$ cat config.mk
export PLATFORM = ihp-sg13g2
export DESIGN_NAME = mac8_seq_core
export DESIGN_NICKNAME = d
export VERILOG_FILES = /design/src/rtl/mac8_seq_core.sv
export SDC_FILE = /design/constraint.sdc
export NUM_CORES = 1
export LEC_CHECK = 0
export ABC_AREA = 1
export BUFFER_PORTS_ARGS = -buffer_cell sg13g2_buf_2
export CORE_UTILIZATION = 30
export CTS_CLUSTER_SIZE = 6
export DETAILED_ROUTE_END_ITERATION = 10
export HOLD_SLACK_MARGIN = 0.03
export PLACE_DENSITY = 0.54
export SLEW_MARGIN = 20
export SYNTH_ARGS = -nofsm -noshare
export SYNTH_HDL_FRONTEND = slang
export SYNTH_SLANG_ARGS = --single-unit
export TNS_END_PERCENT = 30
$ cat constraint.sdc
create_clock -name clk -period 7.55 [get_ports clk]
set_input_delay 1.1325 -clock clk [delete_from_list [all_inputs] [get_ports clk]]
set_output_delay 1.1325 -clock clk [all_outputs]
set_load 0.02 [all_outputs]
$ cat src/rtl/mac8_seq_core.sv
// mac8_seq_core: sequential 8x8 unsigned multiply-accumulate controller.
// Each product is built by shift-and-add over 8 cycles, then added into the
// running accumulator in one more cycle. Every addition goes through a single
// shared ACC_W-bit ripple adder made of reversible_full_adder cells.
// Optional feature macro: MAC8_SATURATE_EN. When it is defined, an accumulate
// that carries out of the top bit clamps acc_out to all ones. When it is not
// defined, the accumulator wraps modulo 2^ACC_W.
// Handshakes: a transfer happens on a rising edge where valid & ready are both
// 1. in_ready and out_valid come only from registered state. The source holds
// its payload stable until the transfer.

// Reversible full adder cell. With ctrl = 0 it is a plain full adder.
// With ctrl = 1 it inverts the b input, which supports subtract-style use.
module reversible_full_adder (
    input  logic a,
    input  logic b,
    input  logic cin,
    input  logic ctrl,
    output logic sum,
    output logic cout
);
    logic b_eff;

    // Full-adder equations on the conditionally inverted b input
    always_comb begin
        b_eff = b ^ ctrl;
        sum   = a ^ b_eff ^ cin;
        cout  = (a & b_eff) | (cin & (a ^ b_eff));
    end
endmodule

module mac8_seq_core #(
    parameter int ACC_W = 24
) (
    input  logic             clk,
    input  logic             rst,
    input  logic             in_valid,
    output logic             in_ready,
    input  logic [7:0]       in_a,
    input  logic [7:0]       in_b,
    input  logic             in_clr,
    output logic             out_valid,
    input  logic             out_ready,
    output logic [ACC_W-1:0] acc_out,
    output logic             out_ovf,
    output logic [1:0]       dbg_state
);
    typedef enum logic [1:0] {
        S_IDLE = 2'd0,
        S_MUL  = 2'd1,
        S_ACC  = 2'd2,
        S_DONE = 2'd3
    } state_t;

    state_t           state;
    logic [7:0]       mcand;
    logic [7:0]       mplier;
    logic [15:0]      product;
    logic [2:0]       step;
    logic             clr_q;

    logic [15:0]      shifted;
    logic [ACC_W-1:0] op_a;
    logic [ACC_W-1:0] op_b;
    logic [ACC_W-1:0] sum;
    logic [ACC_W:0]   carry;
    logic             carry_out;

    assign dbg_state = state;

    // Multiplicand shifted into position for the current multiply step
    always_comb begin
        shifted = 16'({8'h00, mcand}) << step;
    end

    // Adder operand mux: partial-product add in MUL, accumulate in ACC
    always_comb begin
        op_a = '0;
        op_b = '0;
        case (state)
            S_MUL: begin
                op_a = ACC_W'(product);
                op_b = ACC_W'(shifted);
            end
            S_ACC: begin
                op_a = clr_q ? '0 : acc_out;
                op_b = ACC_W'(product);
            end
            default: begin
                op_a = '0;
                op_b = '0;
            end
        endcase
    end

    // Shared ripple-carry adder; the carry out of the top cell is the overflow carry
    assign carry[0] = 1'b0;
    for (genvar i = 0; i < ACC_W; i++) begin : g_rca
        reversible_full_adder u_fa (
            .a    (op_a[i]),
            .b    (op_b[i]),
            .cin  (carry[i]),
            .ctrl (1'b0),
            .sum  (sum[i]),
            .cout (carry[i+1])
        );
    end
    assign carry_out = carry[ACC_W];

    // Control FSM with registered handshake outputs and datapath registers
    always_ff @(posedge clk or posedge rst) begin
        if (rst) begin
            state     <= S_IDLE;
            mcand     <= '0;
            mplier    <= '0;
            product   <= '0;
            step      <= '0;
            clr_q     <= 1'b0;
            acc_out   <= '0;
            out_ovf   <= 1'b0;
            in_ready  <= 1'b1;
            out_valid <= 1'b0;
        end else begin
            case (state)
                S_IDLE: begin
                    if (in_valid && in_ready) begin
                        mcand    <= in_a;
                        mplier   <= in_b;
                        clr_q    <= in_clr;
                        product  <= '0;
                        step     <= '0;
                        in_ready <= 1'b0;
                        state    <= S_MUL;
                    end
                end
                S_MUL: begin
                    // A product never exceeds 16 bits, so only the low bits are kept
                    if (mplier[step]) begin
                        product <= sum[15:0];
                    end
                    if (step == 3'd7) begin
                        state <= S_ACC;
                    end else begin
                        step <= step + 3'd1;
                    end
                end
                S_ACC: begin
`ifdef MAC8_SATURATE_EN
                    if (carry_out) begin
                        acc_out <= '1;
                        out_ovf <= 1'b1;
                    end else begin
                        acc_out <= sum;
                        out_ovf <= clr_q ? 1'b0 : out_ovf;
                    end
`else
                    acc_out <= sum;
                    out_ovf <= (clr_q ? 1'b0 : out_ovf) | carry_out;
`endif
                    out_valid <= 1'b1;
                    state     <= S_DONE;
                end
                S_DONE: begin
                    if (out_ready) begin
                        out_valid <= 1'b0;
                        in_ready  <= 1'b1;
                        state     <= S_IDLE;
                    end
                end
                default: begin
                    state     <= S_IDLE;
                    in_ready  <= 1'b1;
                    out_valid <= 1'b0;
                end
            endcase
        end
    end
endmodule

==> impl_metrics.env, run 1 <==
export IMPL_cts_buffers_inserted=17
export IMPL_seq_area_frac_synth_pct=46.6
export IMPL_grt_start_max_net_pins=17
export IMPL_setup_tns_ns=0
export IMPL_fmax_mhz=302
export IMPL_p_int_mw=1.17
export IMPL_clock_sinks=65
export IMPL_min_period_ns=3.31
export IMPL_worstPathArrival_ns=3.48
export IMPL_tap_cells=0
export IMPL_fin_skew_ns=0.00552
export IMPL_overflow=0
export IMPL_post_cts_resized=0
export IMPL_critPathBufInv=1
export IMPL_first_iter_violations=107
export IMPL_synth_mux_area_share_pct=3.72
export IMPL_die_h_um=186
export IMPL_synth_area_um2=6840
export IMPL_drv_fanout=1
export IMPL_num_vias=3161
export IMPL_numPortBuffers=49
export IMPL_p_leak_nw=922
export IMPL_cpPeakStageDelay_ns=0.28
export IMPL_cpLargestDelayFamily="simple AND/OR/NAND/NOR gates"
export IMPL_endpoint_kind="flop"
export IMPL_power_switching_mw=0.536
export IMPL_crit_required_ns=7.72
export IMPL_ys_ff_latch=65
export IMPL_wl_per_cell_um=24.4
export IMPL_cp_start_kind="flop"
export IMPL_num_fill_cells=1427
export IMPL_rsz0062_at_grt="false"
export IMPL_cts_hold_buffers=0
export IMPL_grt_pass1_wl_mm=21.2
export IMPL_netSwitchingFraction_pct=31.4
export IMPL_violations="fanout limit"
export IMPL_htreeDepth=4
export IMPL_synth_compound_area_share_pct=12.0
export IMPL_final_nets=554
export IMPL_drc_errors=0
export IMPL_ant_nets=0
export IMPL_finalCritPeriodShare_pct=43.8
export IMPL_core_region_area_um2=22100
export IMPL_crit_fanout=8
export IMPL_clock_path_buffers=2
export IMPL_path_clk_slew_ns=0.03
export IMPL_dp_hpwl_mm=10.5
export IMPL_power_density_nw_per_um2=210
export IMPL_area_growth_syn_to_layout_pct=19.2
export IMPL_die_x_um=186
export IMPL_post_cts_setup_buffers=0
export IMPL_synth_cells=455
export IMPL_totalWireLength_mm=13.3
export IMPL_die_area_um2=34600
export IMPL_diodes=0
export IMPL_hold_class="reg2reg"
export IMPL_finalSetupViolCount=0
export IMPL_insertion_delay_ns=0.30
export IMPL_dr_pass1_iters=4
export IMPL_synthXorXnorAreaFrac_pct=6.58
export IMPL_final_common_cell="nand2_1"
export IMPL_cts_tree="built"
export IMPL_antenna_found_initial=0
export IMPL_drv_slew=0
export IMPL_fin_area_um2=8150
export IMPL_drive_gt1_share_pct=19.0
export IMPL_cts_root_buf="buf_8"
export IMPL_outcome="finished, violations left"
export IMPL_slew_headroom_pct=89.4
export IMPL_worst_pin_slew_ns=0.267
export IMPL_synth_cell_type_count=27
export IMPL_clkPwrFrac_pct=26.8
export IMPL_cp_common_cell="nand2_2"
export IMPL_synth_comb_area_leader="simple AND/OR/NAND/NOR gates"
export IMPL_fin_util_pct=36.8
export IMPL_yosys_warnings=1
export IMPL_fp_row_count=39
export IMPL_drv_cap=0
export IMPL_synthSimpleGateAreaFrac_pct=25.7
export IMPL_crit_type="reg2reg"
export IMPL_hold_violations=0
export IMPL_final_cell_mix="nand2_1, dfrbpq_1, buf_2"
export IMPL_grt_pass1_vias=3378
export IMPL_fin_cells=546
export IMPL_start_util_pct=30.9
export IMPL_p_seq_share_pct=41.8
export IMPL_synthesis_nets=476
export IMPL_peakVddDrop_v=0.00815
export IMPL_viasPerCell=5.79
export IMPL_avgSynthCellArea_um2=15.0
export IMPL_gp_congestion=0.456
export IMPL_pin_count=50
export IMPL_crit_slowest_cell="dfrbpq_1"
export IMPL_dpl_cell_area_um2=7320
export IMPL_track_usage_pct=5.42
export IMPL_pwr_share_comb_pct=31.4
export IMPL_dp_cells=514
## worst register-to-register path: cells and delay by family (launching register included)
family | cells | stage delay, ns
XOR/XNOR | 1 | 0.16
AO/OA/AOI/OAI | 1 | 0.13
AND/OR/NAND/NOR | 33 | 2.47
buffers and inverters | 1 | 0.22
flip-flops | 1 | 0.28
## power by group through the flow
stage               clock network, mW  logic [mW]  registers [mW]
global placement                    0       0.538           0.721
global route                    0.481       0.603           0.729
finish                          0.458       0.537           0.714
floorplan                           0       0.382           0.720
detailed placement                  0       0.541           0.721
CTS                             0.465       0.545           0.718
## layout make-up
class | count | area, um2 | share of cell area, %
multi-input combinational | 337 | 3280 | 40.3
sequential | 65 | 3180 | 39.1
clock buffer | 17 | 749 | 9.19
timing repair buffer | 80 | 670 | 8.21
inverter | 32 | 185 | 2.27
clock inverter | 15 | 81.6 | 1.00
## path summary, 6_finish.rpt
kind	from	endpoint	slack, ns	cells past startpoint
setup / recovery	dbg_state[1]	acc_out[23]	4.24	36
setup reg to reg	dbg_state[1]	acc_out[23]	4.24	36
hold / removal	out_valid	out_valid	0.29	2
hold reg to reg	out_valid	out_valid	0.29	2
max in group asynchronous	rst	mcand[2]	5.65	5
min in group asynchronous	rst	acc_out[19]	1.15	2
## cell families after synthesis
group	count (synthesis)
simple gates	206
buf+inv	53
flops	65
xor+xnor	31
mux	14
compound gates	86
## metrics by stage
step	hold slack, ns	worst slack (ns)	power [mW]
after detailed placement	0.283	4.27	1.26
final	0.286	4.24	1.71
after global placement	0.282	4.40	1.26
after global routing	0.310	3.88	1.81
after CTS	0.291	4.25	1.73
after floorplan	0.268	4.76	1.10
## metal layers
metal | track usage [%] | vias to the layer above | wire length, um
Metal1 | - | 1713 | -
Metal2 | 13.3 | 1417 | 7220
Metal3 | 8.82 | 31 | 5940
Metal4 | 0 | 0 | 187
Metal5 | 0 | - | 0
## state kept, by name, indices dropped and copies added (netlist names)
signal,cells
acc_out,24
clr_q,1
dbg_state,2
in_ready,1
mcand,8
mplier,8
out_ovf,1
out_valid,1
product,16
step,3
## Yosys cell counts, drive strengths merged
cell type / count / share of area, %
dfrbpq: 65 / 47
buf: 21 / 2.7
nand3: 19 / 2.5
or2: 1 / 0.13
a21oi: 28 / 3.7
inv: 32 / 2.7
nor2b: 11 / 1.5
xor2: 4 / 0.85
nor3: 5 / 0.88
xnor2: 27 / 5.7
nand4: 3 / 0.48
nor2: 41 / 4.6
nand2: 100 / 12
and3: 1 / 0.19
o21ai: 38 / 5.0
mux2: 14 / 3.7
a22oi: 19 / 3.0
a21o: 1 / 0.19
and2: 2 / 0.27
nand2b: 23 / 3.1
No activity file was read; power rests on OpenSTA's default activity.
==> run 2: changes to the inputs <==
Clock period 7.55 ns to 3.1 ns, I/O delays scaled along.
==> impl_metrics.env, run 2 (synthesis gave the netlist of run 1 again) <==
export IMPL_largest_register="acc_out"
export IMPL_worst_pin_slew_ns=0.260
export IMPL_drive_gt1_share_pct=20.7
export IMPL_cts_tree="built"
export IMPL_power_density_nw_per_um2=506
export IMPL_worstPathArrival_ns=3.09
export IMPL_endpoint_kind="flop"
export IMPL_cp_common_cell="nand2_2"
export IMPL_r2r_start="dbg_state[1]"
export IMPL_crit_fanout=7
export IMPL_core_region_area_um2=22100
export IMPL_crit_required_ns=3.28
export IMPL_insertion_delay_ns=0.30
export IMPL_dp_cells=520
export IMPL_cp_start_kind="flop"
export IMPL_drv_slew=0
export IMPL_fin_area_um2=8330
export IMPL_grt_pass1_wl_mm=21.3
export IMPL_dr_wl_metal3_mm=6.13
export IMPL_worstReg2RegEnd="acc_out[23]"
export IMPL_finalSetupViolCount=0
export IMPL_hold_violations=0
export IMPL_ant_nets=0
export IMPL_overflow=0
export IMPL_tap_cells=0
export IMPL_dr_pass1_iters=4
export IMPL_dp_hpwl_mm=10.6
export IMPL_pin_count=50
export IMPL_min_period_ns=2.91
export IMPL_clock_path_buffers=2
export IMPL_track_usage_pct=5.51
export IMPL_die_h_um=186
export IMPL_hold_depth=2
export IMPL_diodes=0
export IMPL_wl_metal4_um=373
export IMPL_crit_slowest_cell="dfrbpq_2"
export IMPL_antenna_found_initial=0
export IMPL_area_growth_syn_to_layout_pct=21.8
export IMPL_peakVddDrop_v=0.0378
export IMPL_final_nets=574
export IMPL_fin_cells=566
export IMPL_grt_pass1_vias=3376
export IMPL_slew_headroom_pct=89.6
export IMPL_wl_metal2_mm=7.20
export IMPL_timing_final_ws_setup_ns=0.187
export IMPL_place_ws_ns=0.0756
export IMPL_cpPeakStageDelay_ns=0.23
export IMPL_num_fill_cells=1459
export IMPL_hold_class="reg2reg"
export IMPL_finalCritPeriodShare_pct=94.0
export IMPL_violations="fanout limit"
export IMPL_fin_skew_ns=0.0172
export IMPL_dpl_cell_area_um2=7370
export IMPL_numPortBuffers=49
export IMPL_reg2reg_slack_ns=0.19
export IMPL_final_cell_mix="nand2_1, dfrbpq_1, buf_2"
export IMPL_path_clk_slew_ns=0.03
export IMPL_htreeDepth=4
export IMPL_p_total_mw=4.21
export IMPL_ff2ff_path_depth=39
export IMPL_final_common_cell="nand2_1"
export IMPL_totalWireLength_mm=13.7
export IMPL_gp_congestion=0.457
export IMPL_wl_per_cell_um=24.2
export IMPL_outcome="finished, violations left"
export IMPL_fp_row_count=39
export IMPL_holdPathEnd="product[15]"
export IMPL_drc_errors=0
export IMPL_die_area_um2=34600
export IMPL_drv_fanout=1
export IMPL_cts_hold_buffers=0
export IMPL_fmax_mhz=343
export IMPL_drv_cap=0
export IMPL_first_iter_violations=125
export IMPL_die_x_um=186
export IMPL_largest_reg_flops=24
export IMPL_num_vias=3276
export IMPL_start_util_pct=30.9
export IMPL_viasPerCell=5.79
export IMPL_top_layer="Metal4"
export IMPL_hp_start="product[15]"
export IMPL_cts_root_buf="buf_8"
export IMPL_crit_type="reg2reg"
export IMPL_grt_start_max_net_pins=17
export IMPL_p_leak_nw=906
export IMPL_clock_sinks=65
export IMPL_reg_top3="acc_out x24, product x16"
export IMPL_cts_buffers_inserted=17
## run 2: where the power goes
| group | internal [mW] | switching (mW) |
|---|---|---|
| logic | 0.533 | 0.822 |
| registers | 1.57 | 0.169 |
| clock network | 0.786 | 0.327 |
| total | 2.89 | 1.32 |
## run 2: routing by layer
metal	vias up	GRT usage, %
Metal1	1753	-
Metal2	1473	13.3
Metal3	50	8.87
Metal4	0	0.273
Metal5	-	0
## run 2: metrics by stage
stage | utilization [%] | setup TNS, ns | hold slack (ns)
floorplan | - | 0 | 0.268
global placement | 33.3 | 0 | 0.280
detailed placement | 33.3 | 0 | 0.283
CTS | 37.0 | 0 | 0.292
global route | 37.6 | -0.00355 | 0.299
finish | 37.6 | 0 | 0.290
## run 2: final cells by class
cell class,instances,area [um2],area share [%]
clock buffer,17,749,9.00
clock inverter,15,81.6,0.981
inverter,32,187,2.24
multi-input combinational,337,3290,39.5
sequential,65,3190,38.3
timing repair buffer,100,827,9.94
## run 2: worst max-delay path: cells and delay by family, from the launching register on
family	cells	cell delay (ns)
AO/OA/AOI/OAI	2	0.32
AND/OR/NAND/NOR	36	2.23
buffers and inverters	1	0.04
flip-flops	1	0.23
## run 2: repair_timing
item	CTS	global route
endpoints found under the hold margin	0	0
setup endpoints to repair	0	6
gates resized for setup	0	12
setup buffers	0	14
## run 2: worst max-delay path by stage
stage / startpoint / end / slack, ns / depth (start not counted)
2_1_floorplan: dbg_state[1] / acc_out[22] / 0.31 / 38
3_3_place_gp: dbg_state[1] / acc_out[23] / 0.16 / 36
3_5_place_dp: dbg_state[1] / acc_out[23] / 0.08 / 38
4_1_cts: dbg_state[1] / acc_out[23] / 0.03 / 38
5_1_grt: dbg_state[1] / acc_out[23] / -0.004 / 39
6_report: dbg_state[1] / acc_out[23] / 0.19 / 39
==> run 3: changes to the inputs <==
Settings changed: BUFFER_PORTS_ARGS -buffer_cell sg13g2_buf_2 to -buffer_cell sg13g2_buf_4.
Clock period 3.1 ns to 3.4 ns, I/O delays scaled along.
==> impl_metrics.env, run 3 (synthesis gave the netlist of run 1 again) <==
export IMPL_outcome="finished, violations left"
export IMPL_violations="fanout limit"
export IMPL_final_common_cell="nand2_1"
export IMPL_drv_slew=0
export IMPL_drive_gt1_share_pct=20.6
export IMPL_dr_pass1_iters=4
export IMPL_overflow=0
export IMPL_cp_start_kind="flop"
export IMPL_worst_pin_slew_ns=0.247
export IMPL_ant_nets=0
export IMPL_crit_required_ns=3.57
export IMPL_core_region_area_um2=22100
export IMPL_cts_root_buf="buf_8"
export IMPL_wl_metal2_mm=7.42
export IMPL_final_nets=562
export IMPL_tap_cells=0
export IMPL_grt_pass1_wl_mm=21.7
export IMPL_start_util_pct=30.9
export IMPL_reg_top3="acc_out x24, product x16"
export IMPL_crit_slowest_cell="dfrbpq_2"
export IMPL_peakVddDrop_v=0.0180
export IMPL_fp_row_count=39
export IMPL_grt_start_max_net_pins=17
export IMPL_worstPathArrival_ns=3.26
export IMPL_p_leak_nw=902
export IMPL_area_growth_syn_to_layout_pct=24.3
export IMPL_cp_common_cell="nand2_2"
export IMPL_dr_wl_metal3_mm=6.04
export IMPL_insertion_delay_ns=0.30
export IMPL_num_vias=3267
export IMPL_wl_per_cell_um=24.7
export IMPL_setup_tns_ns=0
export IMPL_wl_metal4_um=210
export IMPL_largest_reg_flops=24
export IMPL_finalSetupViolCount=0
export IMPL_pin_count=50
export IMPL_endpoint_kind="flop"
export IMPL_cts_tree="built"
export IMPL_crit_fanout=5
export IMPL_finalCritPeriodShare_pct=90.9
export IMPL_slew_headroom_pct=90.2
export IMPL_drc_errors=0
export IMPL_diodes=0
export IMPL_min_period_ns=3.09
export IMPL_power_density_nw_per_um2=456
export IMPL_multiInputGateArea_um2=3290
export IMPL_clock_sinks=65
export IMPL_gp_congestion=0.455
export IMPL_die_area_um2=34600
export IMPL_antenna_found_initial=0
export IMPL_cts_hold_buffers=0
export IMPL_drv_cap=0
export IMPL_drv_fanout=1
export IMPL_fmax_mhz=323
export IMPL_num_fill_cells=1444
export IMPL_seq_area_um2=3190
export IMPL_viasPerCell=5.90
export IMPL_dpl_cell_area_um2=7600
export IMPL_die_h_um=186
export IMPL_place_ws_ns=0.108
export IMPL_first_iter_violations=130
export IMPL_timing_final_ws_setup_ns=0.309
export IMPL_clock_path_buffers=2
export IMPL_final_cell_mix="nand2_1, dfrbpq_1, buf_4"
export IMPL_totalWireLength_mm=13.7
export IMPL_hold_violations=0
export IMPL_numPortBuffers=49
export IMPL_crit_type="reg2reg"
export IMPL_track_usage_pct=5.60
export IMPL_fin_area_um2=8500
export IMPL_hold_class="reg2reg"
export IMPL_dp_hpwl_mm=10.7
export IMPL_largest_register="acc_out"
export IMPL_path_clk_slew_ns=0.03
export IMPL_grt_pass1_vias=3405
export IMPL_cpPeakStageDelay_ns=0.22
export IMPL_die_x_um=186
export IMPL_fin_skew_ns=0.0165
export IMPL_htreeDepth=4
export IMPL_rsz0062_at_grt="false"
export IMPL_cts_buffers_inserted=17
[run 3: changes by cell type in the layout (fill, tap and decap cells not counted), sizes merged]
cell  delta
buf     -12
[run 3: final timing paths]
path	from	end	slack, ns	depth (start not counted)
worst max-delay path	dbg_state[0]	acc_out[23]	0.31	39
worst min-delay path	out_valid	out_valid	0.30	2
worst max register to register	dbg_state[0]	acc_out[23]	0.31	39
worst min register to register	out_valid	out_valid	0.30	2
max in group asynchronous	rst	product[0]	2.27	4
min in group asynchronous	rst	product[15]	0.57	2
[run 3: critical path, delay by kind of cell, from the launching register on]
family	cells	cell delay (ns)
buffers and inverters	2	0.13
AOI/OAI and AO/OA	2	0.33
and+or+nand+nor	35	2.33
DFF	1	0.22
[run 3: final cells by class]
| type | instances | area share [%] |
|---|---|---|
| Clock inverter | 15 | 0.961 |
| Multi-Input combinational cell | 337 | 38.7 |
| Sequential cell | 65 | 37.5 |
| Inverter | 32 | 2.20 |
| Clock buffer | 17 | 8.82 |
| Timing Repair Buffer | 88 | 11.8 |
[run 3: repair_timing]
| item | 4_1_cts | 5_1_grt |
|---|---|---|
| endpoints found under the setup margin | 0 | 5 |
| setup buffers | 0 | 7 |
| gates resized for setup | 0 | 9 |
[run 3: where the power goes]
group          total, mW  switching, mW  internal [mW]
combinational       1.27          0.748          0.522
sequential          1.59          0.156           1.43
clock               1.02          0.300          0.717
total               3.88           1.20           2.67
[run 3: routing by layer]
metal | global-route usage, % | part of all wire [%] | up-vias
Metal2 | 13.9 | 54 | 1502
Metal1 | - | - | 1734
Metal5 | 0 | 0 | -
Metal4 | 0.117 | 1.5 | 0
Metal3 | 8.86 | 44 | 31
[run 3: metrics by stage]
stage / utilization (%) / hold WS [ns] / power (mW) / std cells
floorplan: - / 0.268 / 2.45 / 455
global placement: 34.3 / 0.283 / 2.85 / 515
detailed placement: 34.3 / 0.287 / 2.87 / 515
CTS: 38.1 / 0.297 / 3.90 / 547
global route: 38.4 / 0.318 / 4.12 / 554
finish: 38.4 / 0.298 / 3.88 / 554
